==> config.mk <==
export PLATFORM = ihp-sg13g2
export DESIGN_NAME = e2prom_req_ctrl_flat
export DESIGN_NICKNAME = d
export VERILOG_FILES = /design/src/rtl/e2prom_req_ctrl_if.sv /design/src/rtl/e2prom_req_ctrl.sv /design/src/flat_wrapper.sv
export SDC_FILE = /design/constraint.sdc
export NUM_CORES = 1
export LEC_CHECK = 0
export ABC_AREA = 1
export CAP_MARGIN = 20
export CORE_ASPECT_RATIO = 0.5
export CORE_MARGIN = 24
export CORE_UTILIZATION = 66
export CTS_CLUSTER_DIAMETER = 60
export DETAILED_ROUTE_END_ITERATION = 10
export DONT_BUFFER_PORTS = 1
export PLACE_DENSITY = 0.87
export RECOVER_POWER = 100
export SLEW_MARGIN = 20
export SYNTH_ARGS = -nofsm -noshare
export SYNTH_HDL_FRONTEND = slang
export SYNTH_SLANG_ARGS = --single-unit
==> constraint.sdc <==
create_clock -name clk -period 2.78 [get_ports clk]
set_input_delay 0.556 -clock clk [delete_from_list [all_inputs] [get_ports clk]]
set_output_delay 0.556 -clock clk [all_outputs]
set_load 0.01 [all_outputs]
==> src/rtl/e2prom_req_ctrl_if.sv <==
// -----------------------------------------------------------------------------
// e2prom_req_ctrl_if
// Request/handshake bundle between the key-driven EEPROM request controller
// and the I2C master.
//   i2c_start_flag  ctrl -> i2c  start request, level until start_done
//   i2c_wr_flag     ctrl -> i2c  write transfer, level until key_done
//   i2c_rd_flag     ctrl -> i2c  read transfer, level until key_done
//   i2c_addr        ctrl -> i2c  EEPROM word address
//   i2c_data_wr     ctrl -> i2c  write data
//   start_done      i2c -> ctrl  start accepted (1-cycle pulse)
//   key_done        i2c -> ctrl  transfer complete (1-cycle pulse)
//   i2c_data_rd     i2c -> ctrl  read data, valid with key_done of a read
// -----------------------------------------------------------------------------
interface e2prom_req_ctrl_if #(
    parameter int unsigned ADDR_W = 16,
    parameter int unsigned DATA_W = 8
);
    logic              i2c_start_flag;
    logic              i2c_wr_flag;
    logic              i2c_rd_flag;
    logic [ADDR_W-1:0] i2c_addr;
    logic [DATA_W-1:0] i2c_data_wr;
    logic              start_done;
    logic              key_done;
    logic [DATA_W-1:0] i2c_data_rd;

    modport master (
        output i2c_start_flag, i2c_wr_flag, i2c_rd_flag, i2c_addr, i2c_data_wr,
        input  start_done, key_done, i2c_data_rd
    );

    modport slave (
        input  i2c_start_flag, i2c_wr_flag, i2c_rd_flag, i2c_addr, i2c_data_wr,
        output start_done, key_done, i2c_data_rd
    );
endinterface

==> src/rtl/e2prom_req_ctrl.sv <==
// -----------------------------------------------------------------------------
// e2prom_req_ctrl
// Turns three debounced board keys (write, read, pointer-clear) into EEPROM
// request flags for the I2C master. A walking pointer selects the address
// inside a window of NUM_WORDS words starting at BASE_ADDR; every completed
// write bumps the write pattern. One press arriving during a transfer is
// parked in a pending slot; further presses are counted as dropped.
//
// Ports
//   clk, rstn        clock, asynchronous active-low reset
//   key_wr/rd/clr    raw active-low keys, asynchronous to clk
//   i2c              request/handshake bundle (master side)
//   rd_data          last captured read value
//   rd_valid         1-cycle pulse when rd_data updates
//   busy             transfer in progress (state != IDLE)
//   drop_cnt         discarded presses, saturating at 255
// -----------------------------------------------------------------------------
module e2prom_req_ctrl #(
    parameter int unsigned       CNT_MAX   = 20'd999_999,
    parameter int unsigned       ADDR_W    = 16,
    parameter int unsigned       DATA_W    = 8,
    parameter logic [ADDR_W-1:0] BASE_ADDR = '0,
    parameter int unsigned       NUM_WORDS = 16,
    parameter logic [DATA_W-1:0] DATA_INIT = DATA_W'(123)
) (
    input  logic                clk,
    input  logic                rstn,
    input  logic                key_wr,
    input  logic                key_rd,
    input  logic                key_clr,
    e2prom_req_ctrl_if.master   i2c,
    output logic [DATA_W-1:0]   rd_data,
    output logic                rd_valid,
    output logic                busy,
    output logic [7:0]          drop_cnt
);

    localparam int unsigned    CNT_W    = $clog2(CNT_MAX + 1);
    localparam int unsigned    PTR_W    = (NUM_WORDS > 1) ? $clog2(NUM_WORDS) : 1;
    localparam logic [CNT_W-1:0] CNT_FIRE = CNT_W'(CNT_MAX - 1);
    localparam logic [CNT_W-1:0] CNT_HOLD = CNT_W'(CNT_MAX);
    localparam logic [PTR_W-1:0] PTR_LAST = PTR_W'(NUM_WORDS - 1);

    localparam int KEY_WR  = 0;
    localparam int KEY_RD  = 1;
    localparam int KEY_CLR = 2;

    typedef enum logic [1:0] {
        ST_IDLE,
        ST_REQ,
        ST_WAIT
    } state_t;

    typedef enum logic [1:0] {
        OP_WR,
        OP_RD,
        OP_CLR
    } op_t;

    // Saturating add for the drop counter (up to three drops per cycle).
    function automatic logic [7:0] sat_add8(input logic [7:0] a, input logic [1:0] b);
        logic [8:0] s;
        s = {1'b0, a} + {7'b0, b};
        return s[8] ? 8'hFF : s[7:0];
    endfunction

    // Pointer advance with wrap inside the window.
    function automatic logic [PTR_W-1:0] ptr_inc(input logic [PTR_W-1:0] p);
        return (p == PTR_LAST) ? '0 : p + 1'b1;
    endfunction

    logic [2:0]       key_raw;
    logic [2:0]       key_meta_p0;
    logic [2:0]       key_sync_p1;
    logic [CNT_W-1:0] db_cnt [3];
    logic [2:0]       press;
    logic [1:0]       n_press;

    state_t            state, state_nxt;
    logic              pend_vld;
    op_t               pend_op;
    logic              op_rd;
    logic [PTR_W-1:0]  ptr;
    logic [DATA_W-1:0] pattern;

    logic              start_op;
    logic              start_rd;
    logic              do_clr;
    logic              xfer_done;
    logic              pend_take;
    logic              pend_store;
    op_t               pend_store_op;
    logic [1:0]        n_drop;

    assign key_raw = {key_clr, key_rd, key_wr};

    // ---- key synchroniser (2 flops) and per-key debounce -------------------
    // Keys idle high, so the sync flops reset to 1. The counter parks at
    // CNT_MAX after firing, so a held key yields a single press pulse.
    always_ff @(posedge clk or negedge rstn) begin
        if (!rstn) begin
            key_meta_p0 <= '1;
            key_sync_p1 <= '1;
            press       <= '0;
            for (int i = 0; i < 3; i++) begin
                db_cnt[i] <= '0;
            end
        end else begin
            key_meta_p0 <= key_raw;
            key_sync_p1 <= key_meta_p0;
            for (int i = 0; i < 3; i++) begin
                press[i] <= !key_sync_p1[i] && (db_cnt[i] == CNT_FIRE);
                if (key_sync_p1[i]) begin
                    db_cnt[i] <= '0;
                end else if (db_cnt[i] != CNT_HOLD) begin
                    db_cnt[i] <= db_cnt[i] + 1'b1;
                end
            end
        end
    end

    assign n_press = 2'(press[KEY_WR]) + 2'(press[KEY_RD]) + 2'(press[KEY_CLR]);

    // ---- request FSM: state register ---------------------------------------
    always_ff @(posedge clk or negedge rstn) begin
        if (!rstn) begin
            state <= ST_IDLE;
        end else begin
            state <= state_nxt;
        end
    end

    // ---- request FSM: next state and arbitration ---------------------------
    // Priority among same-cycle sources is pending > clr > wr > rd; every
    // press that loses is dropped. While busy, the highest-priority press
    // goes to the pending slot if it is free.
    always_comb begin
        state_nxt     = state;
        start_op      = 1'b0;
        start_rd      = 1'b0;
        do_clr        = 1'b0;
        xfer_done     = 1'b0;
        pend_take     = 1'b0;
        pend_store    = 1'b0;
        pend_store_op = OP_WR;
        n_drop        = '0;

        unique case (state)
            ST_IDLE: begin
                if (pend_vld) begin
                    pend_take = 1'b1;
                    n_drop    = n_press;
                    if (pend_op == OP_CLR) begin
                        do_clr = 1'b1;
                    end else begin
                        start_op  = 1'b1;
                        start_rd  = (pend_op == OP_RD);
                        state_nxt = ST_REQ;
                    end
                end else if (press[KEY_CLR]) begin
                    do_clr = 1'b1;
                    n_drop = n_press - 2'd1;
                end else if (press[KEY_WR]) begin
                    start_op  = 1'b1;
                    state_nxt = ST_REQ;
                    n_drop    = n_press - 2'd1;
                end else if (press[KEY_RD]) begin
                    start_op  = 1'b1;
                    start_rd  = 1'b1;
                    state_nxt = ST_REQ;
                end
            end
            ST_REQ: begin
                if (i2c.start_done) begin
                    state_nxt = ST_WAIT;
                end
            end
            ST_WAIT: begin
                if (i2c.key_done) begin
                    state_nxt = ST_IDLE;
                    xfer_done = 1'b1;
                end
            end
            default: begin
                state_nxt = ST_IDLE;
            end
        endcase

        if ((state != ST_IDLE) && (n_press != 2'd0)) begin
            if (!pend_vld) begin
                pend_store    = 1'b1;
                pend_store_op = press[KEY_CLR] ? OP_CLR :
                                press[KEY_WR]  ? OP_WR  : OP_RD;
                n_drop        = n_press - 2'd1;
            end else begin
                n_drop        = n_press;
            end
        end
    end

    // ---- datapath: pending slot, pointer, pattern, read capture ------------
    always_ff @(posedge clk or negedge rstn) begin
        if (!rstn) begin
            pend_vld <= 1'b0;
            pend_op  <= OP_WR;
            op_rd    <= 1'b0;
            ptr      <= '0;
            pattern  <= DATA_INIT;
            rd_data  <= '0;
            rd_valid <= 1'b0;
            drop_cnt <= '0;
        end else begin
            if (pend_take) begin
                pend_vld <= 1'b0;
            end else if (pend_store) begin
                pend_vld <= 1'b1;
                pend_op  <= pend_store_op;
            end

            if (start_op) begin
                op_rd <= start_rd;
            end

            if (do_clr) begin
                ptr     <= '0;
                pattern <= DATA_INIT;
            end else if (xfer_done) begin
                ptr <= ptr_inc(ptr);
                if (!op_rd) begin
                    pattern <= pattern + 1'b1;
                end
            end

            rd_valid <= xfer_done && op_rd;
            if (xfer_done && op_rd) begin
                rd_data <= i2c.i2c_data_rd;
            end

            drop_cnt <= sat_add8(drop_cnt, n_drop);
        end
    end

    // ---- outputs -----------------------------------------------------------
    // Address and data come straight from ptr/pattern, which only change in
    // IDLE, so they are stable for the whole request.
    assign busy               = (state != ST_IDLE);
    assign i2c.i2c_start_flag = (state == ST_REQ);
    assign i2c.i2c_wr_flag    = busy && !op_rd;
    assign i2c.i2c_rd_flag    = busy && op_rd;
    assign i2c.i2c_addr       = BASE_ADDR + ADDR_W'(ptr);
    assign i2c.i2c_data_wr    = pattern;

endmodule

==> src/flat_wrapper.sv <==
// flat-port wrapper written by rule: the top's interface ports become plain ports
module e2prom_req_ctrl_flat 
#(
    parameter int unsigned       CNT_MAX   = 20'd999_999,
    parameter int unsigned       ADDR_W    = 16,
    parameter int unsigned       DATA_W    = 8,
    parameter logic [ADDR_W-1:0] BASE_ADDR = '0,
    parameter int unsigned       NUM_WORDS = 16,
    parameter logic [DATA_W-1:0] DATA_INIT = DATA_W'(123)
)
  (clk, rstn, key_wr, key_rd, key_clr, rd_data, rd_valid, busy, drop_cnt, i2c_i2c_start_flag, i2c_i2c_wr_flag, i2c_i2c_rd_flag, i2c_i2c_addr, i2c_i2c_data_wr, i2c_start_done, i2c_key_done, i2c_i2c_data_rd);
  e2prom_req_ctrl_if #(.ADDR_W(ADDR_W), .DATA_W(DATA_W)) i2c_i ();
  input  logic clk;
  input  logic rstn;
  input  logic key_wr;
  input  logic key_rd;
  input  logic key_clr;
  output logic [DATA_W-1:0] rd_data;
  output logic rd_valid;
  output logic busy;
  output logic [7:0] drop_cnt;
  output wire logic [$bits(i2c_i.i2c_start_flag)-1:0] i2c_i2c_start_flag;
  output wire logic [$bits(i2c_i.i2c_wr_flag)-1:0] i2c_i2c_wr_flag;
  output wire logic [$bits(i2c_i.i2c_rd_flag)-1:0] i2c_i2c_rd_flag;
  output wire logic [$bits(i2c_i.i2c_addr)-1:0] i2c_i2c_addr;
  output wire logic [$bits(i2c_i.i2c_data_wr)-1:0] i2c_i2c_data_wr;
  input wire logic [$bits(i2c_i.start_done)-1:0] i2c_start_done;
  input wire logic [$bits(i2c_i.key_done)-1:0] i2c_key_done;
  input wire logic [$bits(i2c_i.i2c_data_rd)-1:0] i2c_i2c_data_rd;
  assign i2c_i2c_start_flag = i2c_i.i2c_start_flag;
  assign i2c_i2c_wr_flag = i2c_i.i2c_wr_flag;
  assign i2c_i2c_rd_flag = i2c_i.i2c_rd_flag;
  assign i2c_i2c_addr = i2c_i.i2c_addr;
  assign i2c_i2c_data_wr = i2c_i.i2c_data_wr;
  assign i2c_i.start_done = i2c_start_done;
  assign i2c_i.key_done = i2c_key_done;
  assign i2c_i.i2c_data_rd = i2c_i2c_data_rd;
  e2prom_req_ctrl #(.CNT_MAX(CNT_MAX), .ADDR_W(ADDR_W), .DATA_W(DATA_W), .BASE_ADDR(BASE_ADDR), .NUM_WORDS(NUM_WORDS), .DATA_INIT(DATA_INIT)) u_core (.clk(clk), .rstn(rstn), .key_wr(key_wr), .key_rd(key_rd), .key_clr(key_clr), .i2c(i2c_i), .rd_data(rd_data), .rd_valid(rd_valid), .busy(busy), .drop_cnt(drop_cnt));
endmodule
==> results of run 1 <==
[routing by layer]
metal   track usage, %  wire length, microns
Metal2            18.6                  7630
Metal3            11.7                  6650
Metal4           0.377                   859
Metal5               0                     2
[worst paths after layout]
| kind | cells past startpoint | slack, ns | start | end |
|---|---|---|---|---|
| setup / recovery | 15 | 0.71 | u_core.db_cnt[0] | u_core.db_cnt[18] |
| hold / removal | 0 | 0.19 | u_core.key_meta_p0[0] | u_core.key_sync_p1[0] |
| setup reg to reg | 15 | 0.71 | u_core.db_cnt[0] | u_core.db_cnt[18] |
| hold reg to reg | 0 | 0.19 | u_core.key_meta_p0[0] | u_core.key_sync_p1[0] |
| max in group asynchronous | 0 | 2.33 | rstn | u_core.drop_cnt[5] |
| min in group asynchronous | 0 | 0.37 | rstn | u_core.key_meta_p0[2] |
[layout make-up]
| type | instances | area, sq um | area share, % |
|---|---|---|---|
| flip-flops and latches | 104 | 5090 | 52.7 |
| multi-input cells | 350 | 3130 | 32.4 |
| clock buffers | 17 | 749 | 7.76 |
| inverters | 93 | 506 | 5.24 |
| tie cells | 12 | 87.1 | 0.902 |
| repair buffers | 7 | 50.8 | 0.526 |
| clock inverters | 8 | 43.5 | 0.451 |
[cells in the final DEF, fill, tap and decap left out, drive strengths merged, types with 2 or more instances in the layout]
cell type / synthesis / routed
nand4: 14 / 14
mux2: 9 / 9
nor2b: 11 / 11
a21o: 2 / 2
nand3: 11 / 11
nand2: 69 / 69
a21oi: 21 / 21
nor2: 85 / 85
xnor2: 4 / 4
nor3: 49 / 49
nand2b: 4 / 4
tielo: 1 / 12
and2: 6 / 6
inv: 93 / 101
and3: 3 / 3
dfrbpq: 104 / 104
buf: 20 / 24
nor4: 22 / 22
a22oi: 2 / 2
o21ai: 35 / 35
[where the power goes]
part	internal, uW	switching, uW
sequential	2220	98.3
combinational	76.8	143
clock	869	427
total	3160	669
[through the flow]
stage | hold slack (ns) | area (sq um) | total power, uW | util, %
final | 0.194 | 9660 | 3830 | 74.1
after global routing | 0.202 | 9660 | 3940 | 74.1
after CTS | 0.196 | 9710 | 3850 | 74.5
after detailed placement | 0.184 | 8920 | 2540 | 68.5
after global placement | 0.185 | 8920 | 2520 | 68.5
after floorplan | 0.184 | 9020 | 2460 | -
[worst register-to-register path, stage delays in order (launching register included)]
cell	delay, ns
dfrbpq_1	0.23
nand2_1	0.09
inv_1	0.06
nand2_1	0.07
nor2_1	0.09
nand4_1	0.23
nor3_1	0.21
nand2_1	0.11
nor2b_1	0.11
nand2_1	0.10
nor3_1	0.23
nand2_2	0.09
nor2_1	0.12
and2_1	0.13
nor2_1	0.04
nor2_1	0.05
[logic make-up after synthesis]
logic type	after synthesis	share of synthesized area, %
flops	104	57.0
mux	9	1.83
compound gates	61	6.37
other cells	1	0.0812
xor+xnor	5	0.812
buf+inv	113	7.29
simple gates	275	26.6
[sequential cells by signal (all words and copies together) (netlist names)]
name	flops
u_core.db_cnt	60
u_core.press	3
u_core.rd_valid	1
u_core.key_sync_p1	3
u_core.key_meta_p0	3
u_core.state	2
u_core.op_rd	1
u_core.ptr	4
u_core.drop_cnt	8
u_core.pend_op	2
u_core.rd_data	8
u_core.i2c.i2c_data_wr	8
u_core.pend_vld	1
==> impl_metrics.env, run 1 <==
export IMPL_status="finished, violations left"
export IMPL_violations="fanout limit"
export IMPL_path_class="reg -> reg"
export IMPL_fin_cells=591
export IMPL_maxCapViolCount=0
export IMPL_syn_inst=568
export IMPL_root_buffer="buf_8"
export IMPL_avgSynthCellArea_sq_um=15.7
export IMPL_yosys_cell_types_count=27
export IMPL_taps=0
export IMPL_ioPinCount=60
export IMPL_synth_seq_cells=104
export IMPL_row_count=21
export IMPL_num_nets_final=600
export IMPL_gp_congestion=0.539
export IMPL_dieArea_sq_um=27700
export IMPL_fin_setup_tns_ns=0
export IMPL_first_global_vias=3869
export IMPL_grt_use_total_pct=7.48
export IMPL_yosys_warnings=1
export IMPL_crit_path_end_kind="flop"
export IMPL_cts_setup_buffers=0
export IMPL_synth_top_area_share_pct=57.0
export IMPL_cts_repair_resized=0
export IMPL_route_vias_total=3971
export IMPL_initial_core_util_pct=68.6
export IMPL_cp_required_ns=2.95
export IMPL_htree_levels=4
export IMPL_hp_class="reg -> reg"
export IMPL_fin_crit_sh_pct=74.4
export IMPL_worstSkewPairLatency_ns=0.30
export IMPL_io_buffers=0
export IMPL_synth_area_sq_um=8940
export IMPL_cts_buffers=17
export IMPL_leakage_uw=0.274
export IMPL_grt_setup_unrepaired="false"
export IMPL_hold_viol=0
export IMPL_cpPeakStageDelay_ns=0.23
export IMPL_dr_pass1_iters=5
export IMPL_critPathTopFamily="simple AND/OR/NAND/NOR gates"
export IMPL_grt_max_degree=105
export IMPL_pre_cts_slack_ns=0.951
export IMPL_cp_cell_sequence="nand2_1 > inv_1 > nand2_1 > nor2_1 > nand4_1 > nor3_1 > nand2_1 > nor2b_1 > nand2_1 > nor3_1 > nand2_2 > nor2_1 > and2_1 > nor2_1 > nor2_1"
export IMPL_syn_to_final_growth_pct=8.10
export IMPL_yosysSeqAreaShare_pct=57.0
export IMPL_worstMarginPinSlew_ns=0.336
export IMPL_maxSlewViolCount=0
export IMPL_critical_path_startpoint_type="flop"
export IMPL_timing_final_ws_setup_ns=0.711
export IMPL_drc=0
export IMPL_cts_tree="built"
export IMPL_slew_headroom_pct=86.6
export IMPL_synthTopCellsByArea="dfrbpq_1 (57%), nor2_1 (6.7%), inv_1 (5.7%), nand2_1 (5.0%), nor3_1 (4.5%)"
export IMPL_hold_buffers=0
export IMPL_nFillCells=518
export IMPL_grt_pass1_wl_microns=24700
export IMPL_hpwl_microns=10400
export IMPL_vias_per_cell=6.72
export IMPL_drt_iter0_drc=346
export IMPL_arrival_ns=2.24
export IMPL_ir_drop_mv=9.76
export IMPL_fin_skew_ns=0.00497
export IMPL_critPathMaxFanout=5
export IMPL_path_buf_inv=1
export IMPL_setup_viol=0
export IMPL_drtAntennaViolNets=0
export IMPL_core_region_area_sq_um=13000
export IMPL_fanout_violations=1
export IMPL_dieHeight_microns=130
export IMPL_clock_path_buffers=2
export IMPL_power_density_nw_per_um2=397
export IMPL_path_clk_slew_ns=0.03
export IMPL_place_inst=566
export IMPL_clock_sinks=104
export IMPL_antenna_found_initial=0
export IMPL_antenna_cells=0
export IMPL_yosysTopAreaCell="dfrbpq_1"
export IMPL_drive_gt1_share_pct=3.72
export IMPL_wl_per_cell_microns=25.6
export IMPL_timing_fmax_mhz=483
export IMPL_period_minus_slack_ns=2.07
export IMPL_synth_ff_type="dfrbpq_1"
export IMPL_grt_ovfl_total=0
export IMPL_slowest_stage="dfrbpq_1"
export IMPL_synthTopCellsByCount="dfrbpq_1 (104), inv_1 (93), nor2_1 (83)"
export IMPL_wirelength_microns=15100
export IMPL_die_x_microns=213
export IMPL_yosysMostFrequentCell="dfrbpq_1"
(Power assumes the default switching activity.)
==> inputs of run 2 (changes only) <==
--- a/config.mk
+++ b/config.mk
@@ -9,11 +9,11 @@
 export CAP_MARGIN = 20
 export CORE_ASPECT_RATIO = 0.5
 export CORE_MARGIN = 24
-export CORE_UTILIZATION = 66
+export CORE_UTILIZATION = 56
 export CTS_CLUSTER_DIAMETER = 60
 export DETAILED_ROUTE_END_ITERATION = 10
 export DONT_BUFFER_PORTS = 1
-export PLACE_DENSITY = 0.87
+export PLACE_DENSITY = 0.78
 export RECOVER_POWER = 100
 export SLEW_MARGIN = 20
 export SYNTH_ARGS = -nofsm -noshare
==> constraint.sdc (replaced) <==
create_clock -name clk -period 1.8 [get_ports clk]
set_input_delay 0.36 -clock clk [delete_from_list [all_inputs] [get_ports clk]]
set_output_delay 0.36 -clock clk [all_outputs]
set_load 0.01 [all_outputs]
==> run 2 against run 1 <==
The run still ends with fanout limit unresolved; routed wire length fell by 8.9%; critical path type unchanged; critical endpoint is now u_core.db_cnt[59]; non-clock buffer count rose by 35; register-to-register slack got worse by 0.66 ns; critical path depth fell by 4; largest power group unchanged.
==> impl_metrics.env, run 2 (synthesis results as in run 1) <==
export IMPL_num_nets_final=635
export IMPL_slew_headroom_pct=86.5
export IMPL_dieArea_sq_um=31100
export IMPL_critPathMaxFanout=5
export IMPL_taps=0
export IMPL_fin_setup_tns_ns=0
export IMPL_timing_final_ws_setup_ns=0.0554
export IMPL_grt_max_degree=105
export IMPL_leakage_uw=0.358
export IMPL_row_count=22
export IMPL_root_buffer="buf_8"
export IMPL_maxSlewViolCount=0
export IMPL_multi_input_area_sq_um=3200
export IMPL_largest_register="u_core.db_cnt"
export IMPL_crit_path_end_kind="flop"
export IMPL_dieHeight_microns=137
export IMPL_antenna_cells=0
export IMPL_vias_per_cell=6.01
export IMPL_timing_hold_ws_ns=0.114
export IMPL_cp_required_ns=1.97
export IMPL_ioPinCount=60
export IMPL_critical_path_startpoint_type="flop"
export IMPL_final_cell_mix="inv_1 (100), dfrbpq_1 (98), nor2_1 (81)"
export IMPL_hold_viol=0
export IMPL_hp_class="in -> reg"
export IMPL_cts_buffers=17
export IMPL_hpwl_microns=9800
export IMPL_cts_tree="built"
export IMPL_cp_cell_sequence="nand2_2 > nor2_2 > nand4_1 > nor3_2 > nand4_1 > nor3_2 > nand3_1 > nor3_2 > nand2_2 > nand2_2 > nor2b_2"
export IMPL_final_common_cell="inv_1"
export IMPL_drt_iter0_drc=227
export IMPL_grt_use_total_pct=5.87
export IMPL_wl_per_cell_microns=22.0
export IMPL_timing_fmax_mhz=573
export IMPL_htree_levels=4
export IMPL_violations="fanout limit"
export IMPL_worstMarginPinSlew_ns=0.338
export IMPL_arrival_ns=1.92
export IMPL_fin_crit_sh_pct=96.9
export IMPL_grtUsagemetal3_pct=10.1
export IMPL_grt_setup_unrepaired="true"
export IMPL_fin_skew_ns=0.00913
export IMPL_nFillCells=699
export IMPL_grt_most_used_layer="Metal2"
export IMPL_hold_buffers=0
export IMPL_drtAntennaViolNets=0
export IMPL_path_clk_slew_ns=0.03
export IMPL_placedInstanceArea_sq_um=8960
export IMPL_fin_area_sq_um=10000
export IMPL_status="finished, violations left"
export IMPL_dr_pass1_iters=4
export IMPL_largest_reg_flops=60
export IMPL_ir_drop_mv=9.49
export IMPL_use_metal2_pct=13.7
export IMPL_maxCapViolCount=0
export IMPL_drc=0
export IMPL_setup_viol=0
export IMPL_initial_core_util_pct=60.2
export IMPL_grt_ovfl_total=0
export IMPL_place_inst=572
export IMPL_gp_congestion=0.522
export IMPL_fin_cells=626
export IMPL_period_minus_slack_ns=1.74
export IMPL_die_x_microns=227
export IMPL_gr_usage_metal4_pct=0
export IMPL_clock_sinks=104
export IMPL_wirelength_microns=13800
export IMPL_power_density_nw_per_um2=589
export IMPL_path_buf_inv=0
export IMPL_ff_latch_area_sq_um=5110
export IMPL_clock_path_buffers=2
export IMPL_route_vias_total=3762
export IMPL_syn_to_final_growth_pct=12.0
export IMPL_worstSkewPairLatency_ns=0.29
export IMPL_core_region_area_sq_um=14800
export IMPL_cpPeakStageDelay_ns=0.21
export IMPL_path_class="reg -> reg"
export IMPL_critPathTopFamily="simple AND/OR/NAND/NOR gates"
export IMPL_pre_cts_slack_ns=0.0834
export IMPL_grt_pass1_wl_microns=22100
export IMPL_slowest_stage="dfrbpq_2"
export IMPL_first_global_vias=3732
export IMPL_drive_gt1_share_pct=7.51
export IMPL_fanout_violations=1
export IMPL_antenna_found_initial=0
export IMPL_io_buffers=0
[run 2: final cells by class]
type / count / share of cell area (%)
inverters: 93 / 5.08
multi-input cells: 350 / 32.0
repair buffers: 42 / 3.12
clock buffers: 17 / 7.49
flip-flops and latches: 104 / 51.0
clock inverters: 8 / 0.435
tie cells: 12 / 0.870
[run 2: path summary, 6_finish.rpt]
check,start,endpoint,slack [ns],cells after the start
setup / recovery,u_core.db_cnt[40],u_core.db_cnt[59],0.06,11
hold reg to reg,u_core.key_meta_p0[0],u_core.key_sync_p1[0],0.19,0
min in group asynchronous,rstn,u_core.key_meta_p0[1],0.18,0
max in group asynchronous,rstn,u_core.drop_cnt[1],1.55,0
hold / removal,key_rd,u_core.key_meta_p0[1],0.11,1
setup reg to reg,u_core.db_cnt[40],u_core.db_cnt[59],0.06,11
[run 2: repair_timing]
item                       CTS  global route
setup endpoints to repair    0            14
resized for setup            0            12
setup buffers                0            29
[run 2: power breakdown]
part | switching, uW | total [uW] | internal [uW]
logic | 202 | 329 | 127
registers | 138 | 3560 | 3420
clock network | 660 | 2000 | 1340
[run 2: layer usage]
| metal | routed length [microns] | vias to the layer above | part of all wire, % |
|---|---|---|---|
| Metal1 | - | 2025 | - |
| Metal4 | 289 | 0 | 2.1 |
| Metal5 | 0 | - | 0 |
| Metal3 | 6440 | 66 | 47 |
| Metal2 | 7070 | 1671 | 51 |
[run 2: per-stage QoR]
step / util [%] / power, uW
final: 67.4 / 5890
after global routing: 67.4 / 6080
after CTS: 65.7 / 5930
after detailed placement: 60.4 / 3910
after global placement: 60.4 / 3900
after floorplan: - / 3800
==> inputs of run 3 (changes only) <==
==> constraint.sdc (replaced) <==
create_clock -name clk -period 1.8 [get_ports clk]
set_input_delay 0.09 -clock clk [delete_from_list [all_inputs] [get_ports clk]]
set_output_delay 0.09 -clock clk [all_outputs]
set_load 0.01 [all_outputs]
==> run 3 against run 2 <==
The run ends with hold timing, fanout limit unresolved; via count grew 3.2%; clock power hardly changed; sequential cell count is the same; worst hold slack got worse by 0.20 ns; largest power group unchanged; first-iteration DRC count down 4.0%; utilization up 2.2 points; global-route usage grew 0.33 points; fmax fell by 0.32%; register-to-register slack is essentially flat; largest cell class unchanged; non-clock buffer count rose by 24; combinational power grew 13%.
==> impl_metrics.env, run 3 (synthesis results as in run 1) <==
export IMPL_clock_sinks=104
export IMPL_period_minus_slack_ns=1.75
export IMPL_drive_gt1_share_pct=7.23
export IMPL_dr_pass1_iters=4
export IMPL_io_buffers=0
export IMPL_setup_viol=0
export IMPL_cpPeakStageDelay_ns=0.21
export IMPL_critPathMaxFanout=5
export IMPL_leakage_uw=0.345
export IMPL_place_inst=572
export IMPL_grt_max_degree=68
export IMPL_gp_congestion=0.522
export IMPL_taps=0
export IMPL_fin_cells=650
export IMPL_hp_class="in -> async"
export IMPL_violations="hold timing, fanout limit"
export IMPL_power_density_nw_per_um2=575
export IMPL_grt_setup_unrepaired="true"
export IMPL_num_nets_final=659
export IMPL_worstSkewPairLatency_ns=0.30
export IMPL_grt_pass1_wl_microns=23000
export IMPL_htree_levels=4
export IMPL_row_count=22
export IMPL_cp_required_ns=1.97
export IMPL_worstReg2RegEnd="u_core.db_cnt[59]"
export IMPL_path_buf_inv=0
export IMPL_cts_buffers=17
export IMPL_crit_path_end_kind="flop"
export IMPL_syn_to_final_growth_pct=15.7
export IMPL_arrival_ns=1.92
export IMPL_maxCapViolCount=0
export IMPL_hold_viol=63
export IMPL_slowest_stage="dfrbpq_2"
export IMPL_ir_drop_mv=9.53
export IMPL_status="finished, violations left"
export IMPL_ioPinCount=60
export IMPL_worstMarginPinSlew_ns=0.338
export IMPL_antenna_found_initial=0
export IMPL_drc=0
export IMPL_wirelength_microns=14900
export IMPL_clock_path_buffers=2
export IMPL_reg2reg_from="u_core.db_cnt[40]"
export IMPL_fin_crit_sh_pct=97.2
export IMPL_core_region_area_sq_um=14800
export IMPL_wl_per_cell_microns=23.0
export IMPL_antenna_cells=0
export IMPL_grt_ovfl_total=0
export IMPL_largest_register="u_core.db_cnt"
export IMPL_worstRegToRegCells=11
export IMPL_route_vias_total=3883
export IMPL_final_common_cell="inv_1"
export IMPL_fanout_violations=1
export IMPL_first_global_vias=3812
export IMPL_path_class="reg -> reg"
export IMPL_cp_cell_sequence="nand2_2 > nor2_2 > nand4_1 > nor3_2 > nand4_1 > nor3_2 > nand3_1 > nor3_2 > nand2_2 > nand2_2 > nor2b_2"
export IMPL_fin_skew_ns=0.00980
export IMPL_final_cell_mix="inv_1 (100), dfrbpq_1 (98), nor2_1 (81)"
export IMPL_path_clk_slew_ns=0.03
export IMPL_hpwl_microns=9800
export IMPL_cts_tree="built"
export IMPL_maxSlewViolCount=0
export IMPL_root_buffer="buf_8"
export IMPL_vias_per_cell=5.97
export IMPL_initial_core_util_pct=60.2
export IMPL_utilization_pct=69.6
export IMPL_dieHeight_microns=137
export IMPL_slew_headroom_pct=86.5
export IMPL_timing_fmax_mhz=571
export IMPL_critPathTopFamily="simple AND/OR/NAND/NOR gates"
export IMPL_drt_iter0_drc=218
export IMPL_dieArea_sq_um=31100
export IMPL_grt_use_total_pct=6.20
export IMPL_die_x_microns=227
export IMPL_total_power_uw=5940
export IMPL_largest_reg_flops=60
export IMPL_drtAntennaViolNets=0
export IMPL_timing_hold_ws_ns=-0.0816
export IMPL_critical_path_startpoint_type="flop"
export IMPL_rrSetupSlack_ns=0.05
==> run 3: worst max path at each step <==
| stage | start | to | depth (start not counted) |
|---|---|---|---|
| final | u_core.db_cnt[40] | u_core.db_cnt[59] | 11 |
| after global routing | u_core.db_cnt[0] | u_core.db_cnt[18] | 15 |
| after CTS | u_core.db_cnt[1] | u_core.db_cnt[18] | 15 |
| after detailed placement | u_core.db_cnt[40] | u_core.db_cnt[59] | 11 |
| after global placement | u_core.db_cnt[0] | u_core.db_cnt[18] | 15 |
| after floorplan | u_core.db_cnt[40] | u_core.db_cnt[59] | 11 |
==> run 3: area by class of cell <==
type	instances	area, sq um
inverter	93	508
clock buffer	17	749
fill	674	4510
multi-input combinational	350	3200
timing repair buffer	66	640
tie	12	87.1
sequential	104	5110
clock inverter	8	43.5
==> run 3: what timing repair did <==
action | CTS | global route
endpoints found under the setup margin | 0 | 14
hold endpoints to repair | 36 | 0
hold buffers | 17 | 0
resized for setup | 0 | 12
setup buffers | 0 | 29
==> run 3: worst register-to-register path, delay by kind of cell (launching register included) <==
kind | cells | stage delay [ns]
and+or+nand+nor | 11 | 1.42
DFF | 1 | 0.21
==> run 3: layer usage <==
metal | part of all wire (%) | GRT usage [%] | routed length (microns)
Metal2 | 51 | 14.3 | 7610
Metal3 | 47 | 10.8 | 6970
Metal4 | 2.4 | 0 | 357
Metal5 | 0 | 0 | 0
==> run 3: per-stage QoR <==
| step | hold WS (ns) | worst slack, ns | area [sq um] | TNS [ns] |
|---|---|---|---|---|
| floorplan | 0.141 | 0.241 | 9020 | 0 |
| global placement | 0.142 | 0.135 | 8960 | 0 |
| detailed placement | 0.142 | 0.0834 | 8960 | 0 |
| CTS | 0.0127 | 0.0365 | 10000 | 0 |
| global route | 0.00135 | -0.0690 | 10300 | -0.276 |
| finish | -0.0816 | 0.0498 | 10300 | 0 |
==> run 3: power by group <==
group	internal, uW	switching, uW
sequential	3420	138
combinational	150	223
clock	1340	663
total	4920	1020
